Note: the PDK is modified. The flow below ran on ASAP7 with modified .lib files, in which the cells' delays, pin capacitances and power were randomly rescaled. The results are therefore not those of the original ASAP7. The other PDK files (.lef, .gds, wire RC) are unchanged.

### config.mk
export PLATFORM = asap7
export DESIGN_NAME = pipe_ctrl
export DESIGN_NICKNAME = d
export VERILOG_FILES = /design/src/rtl/pipe_ctrl.sv
export SDC_FILE = /design/constraint.sdc
export NUM_CORES = 1
export LEC_CHECK = 0
export ABC_AREA = 1
export BUFFER_PORTS_ARGS = -buffer_cell BUFx2_ASAP7_75t_R
export CAP_MARGIN = 20
export CORE_ASPECT_RATIO = 1.4
export CORE_MARGIN = 2
export CORE_UTILIZATION = 45
export CORNER = TC
export DETAILED_ROUTE_END_ITERATION = 16
export PLACE_DENSITY = 0.86
export SLEW_MARGIN = 20
export SYNTH_ARGS = -nofsm -noshare
export SYNTH_HDL_FRONTEND = slang
export SYNTH_SLANG_ARGS = --single-unit
export TC_NLDM_LIB_FILES = /design/modified/asap7sc7p5t_AO_RVT_TT_nldm_211120.lib /design/modified/asap7sc7p5t_INVBUF_RVT_TT_nldm_220122.lib /design/modified/asap7sc7p5t_OA_RVT_TT_nldm_211120.lib /design/modified/asap7sc7p5t_SIMPLE_RVT_TT_nldm_211120.lib /design/modified/asap7sc7p5t_SEQ_RVT_TT_nldm_220123.lib
### constraint.sdc
# times in ps, capacitances in fF
create_clock -name clk -period 370 [get_ports clk]
set_clock_uncertainty 15 [all_clocks]
set_input_delay 37 -clock clk [delete_from_list [all_inputs] [get_ports clk]]
set_output_delay 37 -clock clk [all_outputs]
set_load 2 [all_outputs]
### src/rtl/pipe_ctrl.sv
`default_nettype none
// ============================================================================
// Module   : pipe_ctrl
// Purpose  : Pipeline hazard/stall/flush controller for a 6-stage in-order
//            core. Detects load-use hazards, holds the front end while a
//            multi-cycle EX op is busy, and issues two-cycle flushes.
//            stall_o/flush_o are Mealy outputs (same-cycle response).
// Ports    : clk, rst (sync, active-high)
//            id_reg{1,2}_read_i/_addr_i : ID-stage source operand usage
//            ex_is_load_i, ex_wreg_i, ex_wd_i : EX-stage destination info
//            ex_stallreq_i : multi-cycle EX busy (level)
//            flush_req_i   : exception/redirect flush request
//            stall_o[5:0]  : hold vector {WB,MEM,EX,ID,IF,PC}
//            flush_o       : clear IF/ID and ID/EX registers
//            hold_cnt_o    : consecutive EXHOLD cycles (saturating at 255)
//            wdt_err_o     : sticky watchdog error
// Options  : define PIPE_CTRL_WDT_EN to enable the EXHOLD watchdog
//            (threshold set by parameter WDT_LIMIT).
// Revision : 1.0 - initial release
// ============================================================================
module pipe_ctrl #(
  parameter int WDT_LIMIT = 64
) (
  input  logic       clk,
  input  logic       rst,
  input  logic       id_reg1_read_i,
  input  logic [4:0] id_reg1_addr_i,
  input  logic       id_reg2_read_i,
  input  logic [4:0] id_reg2_addr_i,
  input  logic       ex_is_load_i,
  input  logic       ex_wreg_i,
  input  logic [4:0] ex_wd_i,
  input  logic       ex_stallreq_i,
  input  logic       flush_req_i,
  output logic [5:0] stall_o,
  output logic       flush_o,
  output logic [7:0] hold_cnt_o,
  output logic       wdt_err_o
);

  typedef enum logic [1:0] {
    S_RUN     = 2'd0,
    S_LOADUSE = 2'd1,
    S_EXHOLD  = 2'd2,
    S_FLUSH1  = 2'd3
  } state_t;

  localparam logic [5:0] STALL_NONE = 6'b000000;
  localparam logic [5:0] STALL_EX   = 6'b001111;  // PC, IF, ID, EX held
  localparam logic [5:0] STALL_LU   = 6'b000111;  // PC, IF, ID held; bubble into EX

  state_t     state_q, state_d;
  logic [7:0] hold_cnt_q, hold_cnt_d;
  logic [5:0] stall_d;
  logic       flush_d;
  logic       load_use;
  logic       wdt_fire;

  // r0 is hard-wired zero, so a load targeting it can never create a hazard.
  assign load_use = ex_is_load_i & ex_wreg_i & (ex_wd_i != 5'd0) &
                    ((id_reg1_read_i & (id_reg1_addr_i == ex_wd_i)) |
                     (id_reg2_read_i & (id_reg2_addr_i == ex_wd_i)));

`ifdef PIPE_CTRL_WDT_EN
  logic wdt_err_q, wdt_err_d;

  // Fires in the EXHOLD cycle where the count has reached the limit; that
  // cycle is converted into a flush instead of another hold.
  assign wdt_fire  = (state_q == S_EXHOLD) && (hold_cnt_q == 8'(WDT_LIMIT));
  assign wdt_err_d = wdt_err_q | wdt_fire;
  assign wdt_err_o = wdt_err_q;

  always_ff @(posedge clk) begin
    if (rst) begin
      wdt_err_q <= 1'b0;
    end else begin
      wdt_err_q <= wdt_err_d;
    end
  end
`else
  // WDT_LIMIT stays in the interface so both builds share one instantiation;
  // without the watchdog it has no effect and this term folds to zero.
  assign wdt_fire  = 1'b0 && (hold_cnt_q == 8'(WDT_LIMIT));
  assign wdt_err_o = 1'b0;
`endif

  always_comb begin
    stall_d    = STALL_NONE;
    flush_d    = 1'b0;
    state_d    = S_RUN;
    hold_cnt_d = 8'd0;

    if (flush_req_i || wdt_fire) begin
      flush_d = 1'b1;
      state_d = S_FLUSH1;
    end else if (state_q == S_FLUSH1) begin
      // Second flush cycle: flush has priority over any pending stall.
      flush_d = 1'b1;
      state_d = S_RUN;
    end else if (ex_stallreq_i) begin
      stall_d    = STALL_EX;
      state_d    = S_EXHOLD;
      hold_cnt_d = (hold_cnt_q == 8'hFF) ? 8'hFF : hold_cnt_q + 8'd1;
    end else if (load_use && (state_q != S_LOADUSE)) begin
      // The hazard inputs still describe the pre-bubble EX instruction in
      // LOADUSE, so a hazard is only honoured on entry.
      stall_d = STALL_LU;
      state_d = S_LOADUSE;
    end

    // Reset forces quiet outputs regardless of inputs or current state.
    if (rst) begin
      stall_d = STALL_NONE;
      flush_d = 1'b0;
    end
  end

  always_ff @(posedge clk) begin
    if (rst) begin
      state_q    <= S_RUN;
      hold_cnt_q <= 8'd0;
    end else begin
      state_q    <= state_d;
      hold_cnt_q <= hold_cnt_d;
    end
  end

  assign stall_o    = stall_d;
  assign flush_o    = flush_d;
  assign hold_cnt_o = hold_cnt_q;

endmodule
`default_nettype wire

### asap7_excerpts/config.mk
# Excerpt of asap7/config.mk
# The design's config.mk overrides what is set with ?=.
export DONT_USE_CELLS          = *x1p*_ASAP7* *xp*_ASAP7*
export DONT_USE_CELLS          += SDF* ICG*
export MIN_ROUTING_LAYER       ?= M2
export MIN_CLK_ROUTING_LAYER   ?= M4
export MAX_ROUTING_LAYER       ?= M7
### asap7_excerpts/tech.lef
# Excerpt of asap7/lef/asap7_tech_1x_201209.lef
LAYER M1
  TYPE ROUTING ;
  DIRECTION VERTICAL ;
  PITCH 0.036 ;
  WIDTH 0.018 ;
END M1
LAYER M2
  TYPE ROUTING ;
  DIRECTION HORIZONTAL ;
  WIDTH 0.018 ;
  PITCH 0.045 0.036 ;
END M2
LAYER M3
  TYPE ROUTING ;
  DIRECTION VERTICAL ;
  PITCH 0.036 ;
  WIDTH 0.018 ;
END M3
LAYER M4
  TYPE ROUTING ;
  DIRECTION HORIZONTAL ;
  PITCH 0.048 ;
  WIDTH 0.024 ;
END M4
LAYER M5
  TYPE ROUTING ;
  DIRECTION VERTICAL ;
  PITCH 0.048 ;
  WIDTH 0.024 ;
END M5
LAYER M6
  TYPE ROUTING ;
  DIRECTION HORIZONTAL ;
  PITCH 0.064 ;
  WIDTH 0.032 ;
END M6
LAYER M7
  TYPE ROUTING ;
  DIRECTION VERTICAL ;
  PITCH 0.064 ;
  WIDTH 0.032 ;
  TYPE ROUTING ;
  DIRECTION VERTICAL ;
END M7
# Excerpt of asap7/lef/asap7sc7p5t_28_R_1x_220121a.lef
SITE asap7sc7p5t
  CLASS CORE ;
  SIZE 0.054 BY 0.270 ;
END asap7sc7p5t
### asap7_excerpts/setRC.tcl
# Excerpt of asap7/setRC.tcl
# kohm/um and fF/um, for estimates until the routed wires are extracted.
set_layer_rc -layer M2 -resistance 4.62311E-02 -capacitance 1.84542E-01
set_layer_rc -layer M3 -resistance 3.63251E-02 -capacitance 1.53955E-01
set_layer_rc -layer M4 -resistance 2.03083E-02 -capacitance 1.89434E-01
set_layer_rc -layer M5 -resistance 1.93005E-02 -capacitance 1.71593E-01
set_layer_rc -layer M6 -resistance 1.18619E-02 -capacitance 1.76146E-01
set_layer_rc -layer M7 -resistance 1.25311E-02 -capacitance 1.47030E-01
set_wire_rc -signal -resistance 3.23151E-02 -capacitance 1.73323E-01
set_wire_rc -clock -resistance 5.13971E-02 -capacitance 1.44549E-01
### asap7_excerpts/modified/cells.lib
/* modified .lib: these are not the original PDK's values */
/* An excerpt, not the whole library; the values are the modified ones that the flow read. Cells:
   for some kinds of gate, the type with the most instances after synthesis of the first run. It
   also covers part of the worst setup path after layout of the first run. Some of that path's arcs
   have their delay table, with only the index points near the path's slews and loads. Further
   tables are examples, with their first few index points only. Units and nominal conditions, the
   same in each file, are given once. Other cells, attributes and tables are omitted. */
/* /design/modified/asap7sc7p5t_AO_RVT_TT_nldm_211120.lib (modified) */
library (asap7sc7p5t_AO_RVT_TT_nldm_211120) {
  delay_model : table_lookup;
  capacitive_load_unit (1,ff);
  leakage_power_unit : "1pW";
  time_unit : "1ps";
  voltage_unit : "1V";
  nom_voltage : 0.7;
  lu_table_template (delay_template_7x7_x1) {
    variable_1 : input_net_transition;
    variable_2 : total_output_net_capacitance;
  }
  cell (AOI21x1_ASAP7_75t_R) {
    area : 0.11664;
    leakage_power () {
      value : 59.6707;
    }
    pin (Y) {
      direction : output;
      function : "(!A1 * !B) + (!A2 * !B)";
      timing () {
        related_pin : "A1";
        timing_sense : negative_unate;
        timing_type : combinational;
        cell_rise (delay_template_7x7_x1) {
          index_1 ("5, 10, 20");
          index_2 ("0.36, 0.72, 1.44");
          values ( \
            "10.6089, 12.593, 16.4052", \
            "12.2283, 14.1935, 18.0285", \
            "14.6445, 17.0102, 21.272" \
          );
        }
      }
    }
    pin (A1) {
      direction : input;
      capacitance : 1.3684;
    }
    pin (A2) {
      direction : input;
      capacitance : 1.18485;
    }
    pin (B) {
      direction : input;
      capacitance : 1.39528;
    }
  }
}
/* /design/modified/asap7sc7p5t_INVBUF_RVT_TT_nldm_220122.lib (modified) */
library (asap7sc7p5t_INVBUF_RVT_TT_nldm_211120) {
  lu_table_template (delay_template_7x7_x1) {
    variable_1 : input_net_transition;
    variable_2 : total_output_net_capacitance;
  }
  cell (BUFx2_ASAP7_75t_R) {
    area : 0.0729;
    leakage_power () {
      value : 103.684;
    }
    pin (Y) {
      direction : output;
      function : "A";
      timing () {
        related_pin : "A";
        timing_sense : positive_unate;
        timing_type : combinational;
        cell_rise (delay_template_7x7_x1) {
          index_1 ("5, 10, 20, 40");
          index_2 ("1.44, 2.88");
          values ( \
            "17.4819, 20.9046", \
            "19.317, 22.6678", \
            "22.6519, 26.0253", \
            "28.1817, 31.6608" \
          );
        }
      }
    }
    pin (A) {
      direction : input;
      capacitance : 0.491537;
    }
  }
  cell (INVx1_ASAP7_75t_R) {
    area : 0.04374;
    leakage_power () {
      value : 35.2996;
    }
    pin (Y) {
      direction : output;
      function : "!A";
      timing () {
        related_pin : "A";
        timing_sense : negative_unate;
        timing_type : combinational;
        cell_fall (delay_template_7x7_x1) {
          index_1 ("10, 20, 40");
          index_2 ("0.72, 1.44");
          values ( \
            "11.6467, 15.341", \
            "15.2602, 20.1952", \
            "20.0362, 26.9121" \
          );
        }
      }
    }
    pin (A) {
      direction : input;
      capacitance : 0.551736;
    }
  }
}
/* /design/modified/asap7sc7p5t_SIMPLE_RVT_TT_nldm_211120.lib (modified) */
library (asap7sc7p5t_SIMPLE_RVT_TT_nldm_211120) {
  lu_table_template (delay_template_7x7_x1) {
    variable_1 : input_net_transition;
    variable_2 : total_output_net_capacitance;
  }
  power_lut_template (power_template_7x7_x1) {
    variable_1 : input_transition_time;
    variable_2 : total_output_net_capacitance;
  }
  cell (AND3x1_ASAP7_75t_R) {
    area : 0.08748;
    leakage_power () {
      value : 67.5092;
    }
    pin (Y) {
      direction : output;
      function : "(A * B * C)";
      timing () {
        related_pin : "B";
        timing_sense : positive_unate;
        timing_type : combinational;
        cell_rise (delay_template_7x7_x1) {
          index_1 ("10, 20, 40");
          index_2 ("0.72, 1.44");
          values ( \
            "26.2691, 30.3447", \
            "28.7345, 32.7868", \
            "32.9788, 37.17" \
          );
        }
      }
    }
    pin (A) {
      direction : input;
      capacitance : 0.713604;
    }
    pin (B) {
      direction : input;
      capacitance : 0.669148;
    }
    pin (C) {
      direction : input;
      capacitance : 0.668271;
    }
  }
  cell (NAND2x1_ASAP7_75t_R) {
    area : 0.08748;
    pin (Y) {
      direction : output;
      function : "(!A) + (!B)";
      timing () {
        related_pin : "A";
        timing_sense : negative_unate;
        timing_type : combinational;
        cell_fall (delay_template_7x7_x1) {
          index_1 ("10, 20");
          index_2 ("0.72, 1.44");
          values ( \
            "14.3641, 17.8332", \
            "17.3378, 21.4197" \
          );
        }
      }
    }
    pin (A) {
      direction : input;
      capacitance : 1.00999;
    }
    pin (B) {
      direction : input;
      capacitance : 1.01014;
    }
  }
  cell (NAND2x2_ASAP7_75t_R) {
    area : 0.1458;
    leakage_power () {
      value : 83.9367;
    }
    pin (Y) {
      direction : output;
      function : "(!A) + (!B)";
    }
    pin (A) {
      direction : input;
      capacitance : 1.96049;
    }
    pin (B) {
      direction : input;
      capacitance : 2.08031;
    }
  }
  cell (NOR2x1_ASAP7_75t_R) {
    area : 0.08748;
    leakage_power () {
      value : 41.852;
    }
    pin (Y) {
      direction : output;
      function : "(!A * !B)";
      timing () {
        related_pin : "B";
        timing_sense : negative_unate;
        timing_type : combinational;
        cell_rise (delay_template_7x7_x1) {
          index_1 ("20, 40, 80");
          index_2 ("0.72, 1.44");
          values ( \
            "11.2957, 14.5592", \
            "14.4216, 18.7808", \
            "18.3083, 24.2494" \
          );
        }
      }
      internal_power () {
        related_pin : "B";
        rise_power (power_template_7x7_x1) {
          index_1 ("5, 10");
          index_2 ("0.72, 1.44");
          values ( \
            "0.232643, 0.237202", \
            "0.225267, 0.232283" \
          );
        }
      }
    }
    pin (A) {
      direction : input;
      capacitance : 0.811102;
    }
    pin (B) {
      direction : input;
      capacitance : 0.823916;
    }
  }
  cell (OR3x1_ASAP7_75t_R) {
    area : 0.08748;
    leakage_power () {
      value : 50.3811;
    }
    pin (Y) {
      direction : output;
      function : "(A) + (B) + (C)";
      timing () {
        related_pin : "A";
        timing_sense : positive_unate;
        timing_type : combinational;
        cell_rise (delay_template_7x7_x1) {
          index_1 ("5, 10, 20");
          index_2 ("0.72, 1.44");
          values ( \
            "15.1674, 18.6561", \
            "17.0777, 20.5598", \
            "20.3552, 23.8457" \
          );
        }
      }
    }
    pin (A) {
      direction : input;
      capacitance : 0.67432;
    }
    pin (B) {
      direction : input;
      capacitance : 0.630491;
    }
    pin (C) {
      direction : input;
      capacitance : 0.630817;
    }
  }
  cell (TIELOx1_ASAP7_75t_R) {
    area : 0.04374;
    leakage_power () {
      value : 1.1258;
    }
    pin (L) {
      direction : output;
      function : "0";
    }
  }
  cell (XOR2x2_ASAP7_75t_R) {
    area : 0.16038;
    leakage_power () {
      value : 122.04;
    }
    pin (Y) {
      direction : output;
      function : "(A * !B) + (!A * B)";
      timing () {
        related_pin : "A";
        timing_sense : positive_unate;
        timing_type : combinational;
        when : "!B";
        cell_rise (delay_template_7x7_x1) {
          index_1 ("5, 10, 20");
          index_2 ("1.44, 2.88");
          values ( \
            "23.7412, 27.7677", \
            "24.9845, 29.0082", \
            "27.2898, 31.2947" \
          );
        }
      }
      internal_power () {
        related_pin : "B";
        when : "!A";
        rise_power (power_template_7x7_x1) {
          index_1 ("5, 10, 20");
          index_2 ("1.44, 2.88");
          values ( \
            "0.219845, 0.226721", \
            "0.216734, 0.223989", \
            "0.213639, 0.2201" \
          );
        }
      }
    }
    pin (A) {
      direction : input;
      capacitance : 0.773503;
    }
    pin (B) {
      direction : input;
      capacitance : 0.816506;
    }
  }
}
/* /design/modified/asap7sc7p5t_SEQ_RVT_TT_nldm_220123.lib (modified) */
library (asap7sc7p5t_SEQ_RVT_TT_nldm_220123) {
  lu_table_template (delay_template_7x7) {
    variable_1 : input_net_transition;
    variable_2 : total_output_net_capacitance;
  }
  power_lut_template (passive_power_template_7x1) {
    variable_1 : input_transition_time;
  }
  cell (DFFHQNx1_ASAP7_75t_R) {
    area : 0.2916;
    leakage_power () {
      value : 174.6;
    }
    pin (QN) {
      direction : output;
      function : "IQN";
      timing () {
        related_pin : "CLK";
        timing_sense : non_unate;
        timing_type : rising_edge;
        cell_rise (delay_template_7x7) {
          index_1 ("20, 40");
          index_2 ("1.44, 2.88");
          values ( \
            "68.6668, 78.2708", \
            "75.2044, 84.8153" \
          );
        }
      }
    }
    pin (CLK) {
      direction : input;
      capacitance : 0.493725;
      internal_power () {
        when : "(!D * !QN)";
        fall_power (passive_power_template_7x1) {
          index_1 ("5, 10");
          values ( \
            "0.401686, 0.399284" \
          );
        }
      }
    }
    pin (D) {
      direction : input;
      capacitance : 0.581175;
    }
    ff (IQN,IQNN) {
      clocked_on : "CLK";
      next_state : "!D";
    }
  }
}
Results with the modified .lib:
Word level (Yosys, flattened, before mapping)
Index checks and enable logic that the tools add are counted.
{ "totals": {"regBits": 10, "wordCells": 31, "out_inout_bits": 16} }
{ "op_classes": {"n_reduce_logical": 3, "eq_ne": 5, "bitwise_logic": 7, "n_mux": 13, "n_addsub": 1} }
{ "op_table": {"columns": ["cell", "count"], "rows": [
  ["$mux W4", 3],
  ["$eq A5 B5 Y1", 2],
  ["$add A8 B1 Y8 const B", 1],
  ["$eq A8 B8 Y1 const B", 1],
  ["$mux W8", 1],
  ["$mux W2", 3],
  ["$mux W6", 1],
  ["$and A1 B1 Y1", 5],
  ["$reduce_bool A5 Y1", 1],
  ["$mux W1", 4],
  ["$reduce_or A4 Y1", 1],
  ["$mux W3", 1],
  ["$eq A2 B2 Y1 const B", 1],
  ["$ne A2 B1 Y1 const B", 1],
  ["$logic_and A1 B1 Y1", 1],
  ["$not A1 Y1", 1],
  ["$or A1 B1 Y1", 1]
]} }

Logic depth before layout (Yosys ltp)
Gate-level depths: netlist of the first run.
{ "logic_depth": {"ltp_word": 10, "depth_mapped": 8, "mapped_depth_nobuf": 7} }

Worst setup path after synthesis of the first run
Ideal clock, no wire load.
{ "synth_path": {"path_type": "register -> output", "start": "reg state_q[0]", "end": "out stall_o[1]", "path_buffers": 1, "slack_ps": 112.4, "path_stages_with_launch": 9, "t_required_ps": 318.0, "t_arrival_ps": 205.6, "cell_sequence": "DFFHQNx1 > INVx1 > NOR2x1 > AND3x1 > NAND2x1 > NOR2x1 > NOR2x1 > INVx2 > BUFx2"} }
{ "synth_between": {"elab_chain_cells": 7} }
{ "synth_lines": {"columns": ["item", "line_no", "text"], "rows": [
  ["from (decl)", "52", "state_t state_q, state_d;"],
  ["from (signal assigned)", "123", "state_q <= state_d;"],
  ["$ne A2 B1 Y1", "104", "end else if (load_use && (state_q != S_LOADUSE)) begin"],
  ["$logic_and A1 B1 Y1", "104", null],
  ["$mux W3", "104", null],
  ["$mux W4", "100", "end else if (ex_stallreq_i) begin"],
  ["$mux W4 *", "96", "end else if (state_q == S_FLUSH1) begin"],
  ["$mux W4 *", "93", "if (flush_req_i || wdt_fire) begin"],
  ["$mux W6 *", "112", "if (rst) begin"],
  ["to (decl)", "35", "output logic [5:0] stall_o,"]
]} }
Every way passes the cells marked *; elsewhere a longest branch is shown, timed or not.

Worst setup path in the final report of the first run
{ "layout_path": {"start": "reg state_q[0]", "end": "out stall_o[0]"} }
Same word-level chain as after synthesis.

Cells and area after synthesis of the first run, for the excerpt's cell types
{ "synth_cells_by_type": {"columns": ["cell_type", "count", "total_area_um2"], "rows": [
  ["NOR2x1", 34, 2.974],
  ["XOR2x2", 15, 2.406],
  ["INVx1", 12, 0.525],
  ["DFFHQNx1", 10, 2.916],
  ["AND3x1", 5, 0.437],
  ["BUFx2", 5, 0.364],
  ["NAND2x2", 1, 0.146],
  ["AOI21x1", 1, 0.117],
  ["NAND2x1", 1, 0.087],
  ["OR3x1", 1, 0.087],
  ["TIELOx1", 1, 0.044],
  ["types not in the excerpt (7)", 16, 1.983],
  ["all cells", 102, 12.087]
]} }

Slew, load and delay along the final worst setup path of the first run
Loads are pin plus wire capacitance. Wire resistance can move a delay away from a plain table lookup.
{ "layout_path_start": {"path_type": "register -> output", "launch_clock_arrival_ps": 41.0} }
{ "layout_arcs": {"columns": ["cell_type", "pins", "edges", "input_wire_delay_ps", "input_transition_ps", "load_cap_fF", "arc_delay_ps"], "rows": [
  ["DFFHQNx1", "CLK to QN", "rise to rise", 0.0, 21.7, 1.48, 69.4],
  ["INVx1", "A to Y", "rise to fall", 0.1, 30.2, 0.96, 19.6],
  ["NOR2x1", "B to Y", "fall to rise", 0.1, 20.9, 0.75, 11.6],
  ["AND3x1", "B to Y", "rise to rise", 0.1, 13.3, 1.12, 29.3],
  ["NAND2x1", "A to Y", "rise to fall", 0.1, 17.5, 0.92, 17.7],
  ["NOR2x1", "A to Y", "fall to rise", 0.1, 18.1, 1.83, 16.2],
  ["NOR2x1", "B to Y", "rise to fall", 0.1, 19.5, 1.15, 12.3],
  ["INVx2", "A to Y", "fall to rise", 0.1, 20.4, 1.70, 17.8],
  ["BUFx2", "A to Y", "rise to rise", 0.1, 19.6, 2.54, 25.0]
]} }
{ "layout_capture": {"t_arrival_ps": 260.9, "t_required_ps": 318.0, "slack_ps": 57.1} }

Results with the modified .lib:
==> results of run 1 <==
## critical path, delay by kind of cell, from the launching register on
kind / cells / cell delay [ps]
flip-flops: 1 / 69
AND/OR/NAND/NOR: 5 / 87
buffers and inverters: 3 / 62
## worst min path at each step
| stage | start | endpoint | cells after the start |
|---|---|---|---|
| after floorplan | flush_req_i | state_q[1] | 1 |
| after global routing | flush_req_i | state_q[1] | 2 |
| final | flush_req_i | state_q[1] | 2 |
| after CTS | flush_req_i | state_q[1] | 2 |
| after detailed placement | flush_req_i | state_q[1] | 2 |
| after global placement | flush_req_i | state_q[1] | 2 |
## layer usage
layer  global-route usage, %  part of all wire, %
M7                         0                    0
M6                         0                    0
M5                      1.71                  5.0
M4                      4.24                   21
M3                      7.41                   46
M2                      5.42                   27
## cell type report
class | instances | area, µm² | area share [%]
sequential | 10 | 2.92 | 18.4
multi-input combinational | 66 | 7.63 | 48.1
tap | 44 | 1.28 | 8.09
clock buffer | 4 | 0.335 | 2.11
timing repair buffer | 35 | 2.55 | 16.1
tie | 3 | 0.131 | 0.827
inverter | 19 | 1.02 | 6.43
## stage by stage
stage	util, %	total power, mW	worst slack [ps]
finish	61.8	0.0612	57.1
global route	61.8	0.0637	43.8
CTS	61.8	0.0618	56.5
detailed placement	60.5	0.0415	108
global placement	60.5	0.0412	110
floorplan	-	0.0366	112
## power breakdown
group | switching (mW) | total, mW | internal [mW]
Combinational | 0.00767 | 0.0173 | 0.00966
Sequential | 0.000540 | 0.0232 | 0.0227
Clock | 0.0115 | 0.0206 | 0.00911
Total | 0.0197 | 0.0612 | 0.0414
## cell families after synthesis
group	Yosys count	synth area share [%]
flip-flops	10	24.1
other	1	0.362
AND/OR/NAND/NOR	49	41.5
buffers and inverters	25	12.4
AO/OA/AOI/OAI	2	1.69
XOR/XNOR	15	19.9
## cell usage in the layout (no fill, tap or decap), drive strengths merged
| cell type | instances |
|---|---|
| AND2 | 3 |
| AO21 | 1 |
| NOR2 | 35 |
| AOI21 | 1 |
| TIELO | 3 |
| BUF | 39 |
| INV | 19 |
| AND3 | 5 |
| NOR3 | 3 |
| NAND2 | 2 |
| DFFHQN | 10 |
| XOR2 | 15 |
| OR3 | 1 |
## state kept, by name, indices dropped and copies added (netlist names)
| signal | flops |
|---|---|
| hold_cnt_o | 8 |
| state_q | 2 |
==> impl_results.md, run 1 <==
- Status: complete, no violations
- Slowest CP cell: DFFHQNx1
- Post-route cell area: 15.9 µm²
- Delay of the slowest critical-path stage: 69 ps
- Core Box Area: 25.7 µm²
- Final net count: 161
- Max cap viols: 0
- CTS Buffer Depth: 2
- Critical path endpoint: stall_o[0]
- Final wirelength: 241 µm
- F_max: 3200 MHz
- Top cells by area, synth: NOR2x1 (25%), DFFHQNx1 (24%), XOR2x2 (20%)
- Ys async rst share: 0%
- Gp weighted congestion: 0.502
- Grt total ovfl: 0
- M2 Wirelength: 66 µm
- # diodes: 0
- Reg2reg path depth: 7
- RSZ-0062 raised after global routing: no
- Mean area per synthesized cell: 0.119 µm²
- Ys flop type: DFFHQNx1
- DRC: 0
- RR Startpoint: hold_cnt_o[0]
- Router iterations before antenna repair: 3
- Fin. Hold Viols: 0
- Vias in the first global route: 887
- Critical Path RT: 318 ps
- Synthesis-to-layout area growth: 31.2%
- Max FO, Critical Path: 3
- Final hold slack: 10.5 ps
- Slew margin rel.: 77.4%
- Sequential fraction of the synthesis area: 24.1%
- Minimum clock period: 313 ps
- Most frequent CP cell: NOR2x1
- Mean routed wirelength per cell: 1.33 µm
- Tightest Pin Transition: 72.4 ps
- Post-Layout Cell Count: 181
- Total GRT Usage: 3.79%
- Synth Instances: 102
- Filler cells: 146
- P per Cell Area: 3860 mW/mm²
- Die X-Extent: 8.38 µm
- FF-to-FF End: hold_cnt_o[2]
- Critical Path Source Type: flop
- Largest net degree at the start of global routing: 9
- H-tree depth: 1
- Initial DRC Count: 20
- Root buffer cell: BUFx2
- Cell count after placement: 177
- M3 WL post-DR: 110 µm
- Initial Util: 47.1%
- R2r setup slk: 111 ps
- Slew Limit Fails: 0
- Most frequent cells after synthesis: NOR2x1 (34), XOR2x2 (15), INVx1 (12)
- DIE AREA: 84.9 µm²
- Sink Count: 10
- Setup_tns: 0 ps
- Worst EP arrival: 261 ps
- Synth top area share: 24.6%
- Worst setup EP type: output port
- Hold Path Class: in -> reg
- Static Leak: 8.28 nW
- Tcrit/Tclk final: 84.6%
- Postcts setup bufs: 0
- Synth unique cells: 18
- Yosys warning count: 1
- Post-placement cell area: 15.5 µm²
- Hpwl dp: 229 µm
- Vias: 811
- Via-to-Cell Ratio: 4.48
- CTS clk-pin slew, worst paths: 22 ps
- Chip height: 10.1 µm
- Setup Viol. Count Final: 0
- Yosys reg bits: 10
- I/O Buffers: 35
- # rows: 22
- Worst-Skew Late Latency: 41 ps
- Number of hold buffers added after CTS: 0
- I/O Pins: 39
- CTS resizes: 0
- First-pass GRT wire length: 397 µm
- Final ANT Viol Nets: 0
- Length of routed M4 wiring: 51 µm
- Worst setup path start: state_q[0]
- CTS tree: done
- Share of cells above drive strength 1: 50.4%
- Worst IR Drop VDD: 1590 µV
- Leading cell type by number of instances after synthesis: NOR2x1
- Yosys top cell by area: NOR2x1
- Setup CP Type: reg -> out
- Critical Path, Cell by Cell: INVx1 -> NOR2x1 -> AND3x1 -> NAND2x1 -> NOR2x1 -> NOR2x1 -> INVx2 -> BUFx2
- Post-Syn Area: 12.1 µm²
- Inserted Clock Buffers: 3
Power figures use the tool's default switching activity.
==> inputs of run 2 (changes only) <==
==> constraint.sdc (replaced) <==
# times in ps, capacitances in fF
create_clock -name clk -period 305 [get_ports clk]
set_clock_uncertainty 15 [all_clocks]
set_input_delay 30.5 -clock clk [delete_from_list [all_inputs] [get_ports clk]]
set_output_delay 30.5 -clock clk [all_outputs]
set_load 2 [all_outputs]
Results with the modified .lib:
==> run 2 against run 1 <==
Sequential power rose by 22%. Clock-buffer cell count did not move. Final cell count rose by 0.55%. Design area rose by 0.83%. Register-to-register slack got worse by 64 ps. Via count fell by 4.1%. Sequential share of layout area fell by 0.15 points. Critical path type unchanged.
==> impl_results.md, run 2 (same netlist as run 1, synthesis figures left out) <==
- CTS Buffer Depth: 2
- Most frequent CP cell: NOR2x1
- Inserted Clock Buffers: 3
- RSZ-0062 raised after global routing: yes
- Chip height: 10.1 µm
- Vias in the first global route: 916
- Hpwl dp: 229 µm
- Max FO, Critical Path: 3
- Final wirelength: 243 µm
- Tcrit/Tclk final: 99.9%
- Largest net degree at the start of global routing: 9
- Sink Count: 10
- P per Cell Area: 4620 mW/mm²
- Via-to-Cell Ratio: 4.27
- Crit-path leading delay family: simple AND/OR/NAND/NOR gates
- Final core occ: 62.3%
- Initial DRC Count: 2
- I/O Buffers: 35
- Slew Limit Fails: 0
- Die X-Extent: 8.38 µm
- R2r setup slk: 47 ps
- Static Leak: 8.56 nW
- Status: complete, no violations
- Critical Path RT: 260 ps
- Root buffer cell: BUFx2
- Worst setup EP type: output port
- Gp weighted congestion: 0.502
- Worst IR Drop VDD: 1980 µV
- Share of cells above drive strength 1: 50.7%
- Critical Path, Cell by Cell: INVx1 -> NOR2x1 -> AND3x1 -> NAND2x1 -> NOR2x1 -> NOR2x1 -> INVx2 -> BUFx3
- Minimum clock period: 305 ps
- Core Box Area: 25.7 µm²
- CTS clk-pin slew, worst paths: 20 ps
- Filler cells: 146
- Router iterations before antenna repair: 2
- Initial Util: 47.1%
- Slew margin rel.: 77.0%
- Max reg flops: 8
- Grt total ovfl: 0
- # rows: 22
- CTS tree: done
- Cell count after placement: 177
- Setup Viol. Count Final: 0
- Setup CP Type: reg -> out
- Tightest Pin Transition: 73.5 ps
- DIE AREA: 84.9 µm²
- I/O Pins: 39
- Worst EP arrival: 259 ps
- Buf+Inv Stages, Crit Path: 3
- H-tree depth: 1
- Vias: 778
- Worst-Skew Late Latency: 41 ps
- Setup_tns: 0 ps
- Mean routed wirelength per cell: 1.34 µm
- Slowest CP cell: DFFHQNx1
- Final net count: 162
- Critical Path Source Type: flop
- Synthesis-to-layout area growth: 32.3%
- Overall power: 74.0 µW
- F_max: 3280 MHz
- Total GRT Usage: 3.86%
- Fin. Hold Viols: 0
- First-pass GRT wire length: 407 µm
- Commonest non-fill, non-tap cell in the layout: BUFx2
- Final ANT Viol Nets: 0
- Hold Path Class: in -> reg
- Delay of the slowest critical-path stage: 70 ps
- Commonest non-fill, non-tap cells in the layout: BUFx2 (35), NOR2x1 (34), XOR2x2 (15), INVx1 (12), DFFHQNx1 (10)
- Post-Layout Cell Count: 182
- # diodes: 0
- Number of hold buffers added after CTS: 0
- DRC: 0
- Max cap viols: 0
-- run 2: worst reg2reg max path, stage delays in order, from the launching register on --
cell and delay, ps:
DFFHQNx1 93, NOR3x2 26, INVx4 19, NOR3x2 19, NAND2x2 31, NOR3x2 24, NOR2x1 15, NOR2x1 10
-- run 2: final cells by class --
type | count | area (µm²) | area share (%)
well taps | 44 | 1.28 | 8.02
repair buffers | 36 | 2.68 | 16.8
clock buffers | 4 | 0.335 | 2.10
flip-flops and latches | 10 | 2.92 | 18.2
tie cells | 3 | 0.131 | 0.820
inverters | 19 | 1.02 | 6.38
multi-input cells | 66 | 7.63 | 47.7
-- run 2: stage by stage --
stage               setup slack [ps]  hold WS (ps)  cell area (µm²)
floorplan                       53.9          27.5             12.2
global placement                51.0          51.5             15.5
detailed placement              47.4          51.8             15.5
CTS                           -0.659          3.29             15.9
global route                   -10.9          3.18             16.0
finish                         0.208          4.52             16.0
-- run 2: path summary, 6_finish.rpt --
| check | startpoint | cells past startpoint | endpoint |
|---|---|---|---|
| worst max-delay path | state_q[0] | 8 | stall_o[0] |
| worst min-delay path | flush_req_i | 2 | state_q[1] |
| worst max register to register | hold_cnt_o[0] | 7 | hold_cnt_o[2] |
| worst min register to register | hold_cnt_o[0] | 2 | hold_cnt_o[0] |
-- run 2: power breakdown --
part           internal, mW  total (mW)  switching [mW]
clock network        0.0110      0.0246          0.0136
logic                0.0118      0.0211         0.00928
registers            0.0275      0.0282        0.000680
-- run 2: repair_timing --
| item | CTS | global route |
|---|---|---|
| hold endpoints to repair | 0 | 0 |
| setup buffers | 0 | 1 |
| resized for setup | 3 | 0 |
| setup endpoints to repair | 3 | 3 |
| pin swaps | 3 | 2 |
-- run 2: metal layers --
layer / track usage (%) / routed length (µm)
M2: 5.24 / 66
M3: 7.81 / 110
M4: 4.34 / 52
M5: 1.71 / 13
M6: 0 / 0
M7: 0 / 0
==> inputs of run 3 (changes only) <==
==> constraint.sdc (replaced) <==
# times in ps, capacitances in fF
create_clock -name clk -period 300 [get_ports clk]
set_clock_uncertainty 15 [all_clocks]
set_input_delay 30 -clock clk [delete_from_list [all_inputs] [get_ports clk]]
set_output_delay 30 -clock clk [all_outputs]
set_load 2 [all_outputs]
Results with the modified .lib:
==> run 3 against run 2 <==
The run now ends with setup timing unresolved. Total power up 2.0%. First-iteration DRC count rose to 7.0 times the previous value. Critical path type unchanged. Sequential share of layout area shrank 0.099 points. Highest routed layer unchanged. Design area is 0.55% higher.
==> impl_results.md, run 3 (same netlist as run 1, synthesis figures left out) <==
- Worst-Skew Late Latency: 40 ps
- # rows: 22
- Slew Limit Fails: 0
- Vias in the first global route: 890
- Filler cells: 136
- Most frequent CP cell: NOR2x1
- Vias: 792
- Fin. Hold Viols: 0
- Static Leak: 8.69 nW
- H-tree depth: 1
- Minimum clock period: 302 ps
- I/O Pins: 39
- Final wirelength: 242 µm
- Slew margin rel.: 79.0%
- Slowest CP cell: DFFHQNx1
- Inserted Clock Buffers: 3
- Setup Viol. Count Final: 3
- Hpwl dp: 231 µm
- CTS tree: done
- Critical Path RT: 255 ps
- Grt total ovfl: 0
- Cell count after placement: 178
- Tightest Pin Transition: 67.3 ps
- Largest net degree at the start of global routing: 9
- Hold Path Class: in -> reg
- CTS clk-pin slew, worst paths: 21 ps
- Initial DRC Count: 14
- Mean routed wirelength per cell: 1.32 µm
- I/O Buffers: 35
- Buf+Inv Stages, Crit Path: 3
- Die X-Extent: 8.38 µm
- Share of cells above drive strength 1: 51.1%
- Worst setup EP type: output port
- Final hold slack: 4.96 ps
- M2 Wirelength: 67 µm
- Tcrit/Tclk final: 101%
- Worst EP arrival: 257 ps
- Worst setup margin: -2.27 ps
- Length of routed M4 wiring: 53 µm
- Critical Path, Cell by Cell: INVx1 -> NOR2x1 -> AND3x1 -> NAND2x1 -> NOR2x1 -> NOR2x1 -> INVx2 -> BUFx3
- Via-to-Cell Ratio: 4.33
- Max reg flops: 8
- Final net count: 163
- Setup CP Type: reg -> out
- Final ANT Viol Nets: 0
- Max FO, Critical Path: 3
- Worst IR Drop VDD: 2020 µV
- First-pass GRT wire length: 397 µm
- Area taken by flip-flops and latches: 2.92 µm²
- Chip height: 10.1 µm
- Number of hold buffers added after CTS: 0
- Sink Count: 10
- M3 WL post-DR: 110 µm
- Root buffer cell: BUFx2
- Delay of the slowest critical-path stage: 70 ps
- # diodes: 0
- Status: finished, violations left
- Commonest non-fill, non-tap cell in the layout: BUFx2
- Core Box Area: 25.7 µm²
- Max layer used: M5
- Critical Path Source Type: flop
- F_max: 3310 MHz
- Crit-path leading delay family: simple AND/OR/NAND/NOR gates
- Total GRT Usage: 3.75%
- DIE AREA: 84.9 µm²
- Initial Util: 47.1%
- Max cap viols: 0
- CTS Buffer Depth: 2
- DRC: 0
- RSZ-0062 raised after global routing: yes
- Footprint of the multi-input gates: 7.63 µm²
- Commonest non-fill, non-tap cells in the layout: BUFx2 (35), NOR2x1 (34), XOR2x2 (15), INVx1 (12), DFFHQNx1 (10)
- P per Cell Area: 4690 mW/mm²
- Synthesis-to-layout area growth: 33.0%
- Gp weighted congestion: 0.504
- Failing checks: setup timing
- Router iterations before antenna repair: 2
- Post-Layout Cell Count: 183
==> run 3: changes by cell type in the layout (fill, tap and decap cells not counted), sizes merged <==
| cell | change |
|---|---|
| BUF | +1 |
==> run 3: cell type report <==
type / instances / area share (%)
Sequential cell: 10 / 18.1
Tap cell: 44 / 7.98
Inverter: 19 / 6.35
Timing Repair Buffer: 37 / 17.2
Tie cell: 3 / 0.816
Clock buffer: 4 / 2.09
Multi-Input combinational cell: 66 / 47.4
==> run 3: metal layers <==
metal | up-vias | GRT usage, %
M4 | 14 | 4.44
M6 | 0 | 0
M5 | 0 | 1.41
M3 | 48 | 7.52
M7 | - | 0
M1 | 358 | -
M2 | 372 | 5.20
==> run 3: metrics by stage <==
stage          setup WS (ps)  setup TNS, ps  util (%)  cell area, µm²  total power, mW
4_1_cts                -2.84          -8.25      62.7            16.1           0.0758
6_report               -2.27          -6.80      62.7            16.1           0.0754
5_1_grt                -11.3          -33.4      62.7            16.1           0.0785
2_1_floorplan           49.4              0         -            12.2           0.0451
3_3_place_gp            46.5              0      60.9            15.6           0.0509
3_5_place_dp            43.6              0      60.9            15.6           0.0514
==> run 3: repair_timing <==
item | 4_1_cts | 5_1_grt
setup buffers | 1 | 0
endpoints found under the setup margin | 3 | 3
resized for setup | 3 | 0
pin swaps | 3 | 1
==> run 3: power by group <==
part	internal (mW)	leakage, nW	switching (mW)	total, mW
sequential	0.0280	1.68	0.000517	0.0285
combinational	0.0122	6.75	0.00962	0.0218
clock	0.0112	0.259	0.0139	0.0251
==> run 3: path summary, 6_finish.rpt <==
check | start | to | slack [ps] | depth (start not counted)
worst max-delay path | state_q[0] | stall_o[1] | -2 | 8
worst min-delay path | flush_req_i | state_q[1] | 5 | 2
worst max register to register | hold_cnt_o[1] | hold_cnt_o[2] | 44 | 7
worst min register to register | hold_cnt_o[7] | hold_cnt_o[6] | 78 | 2
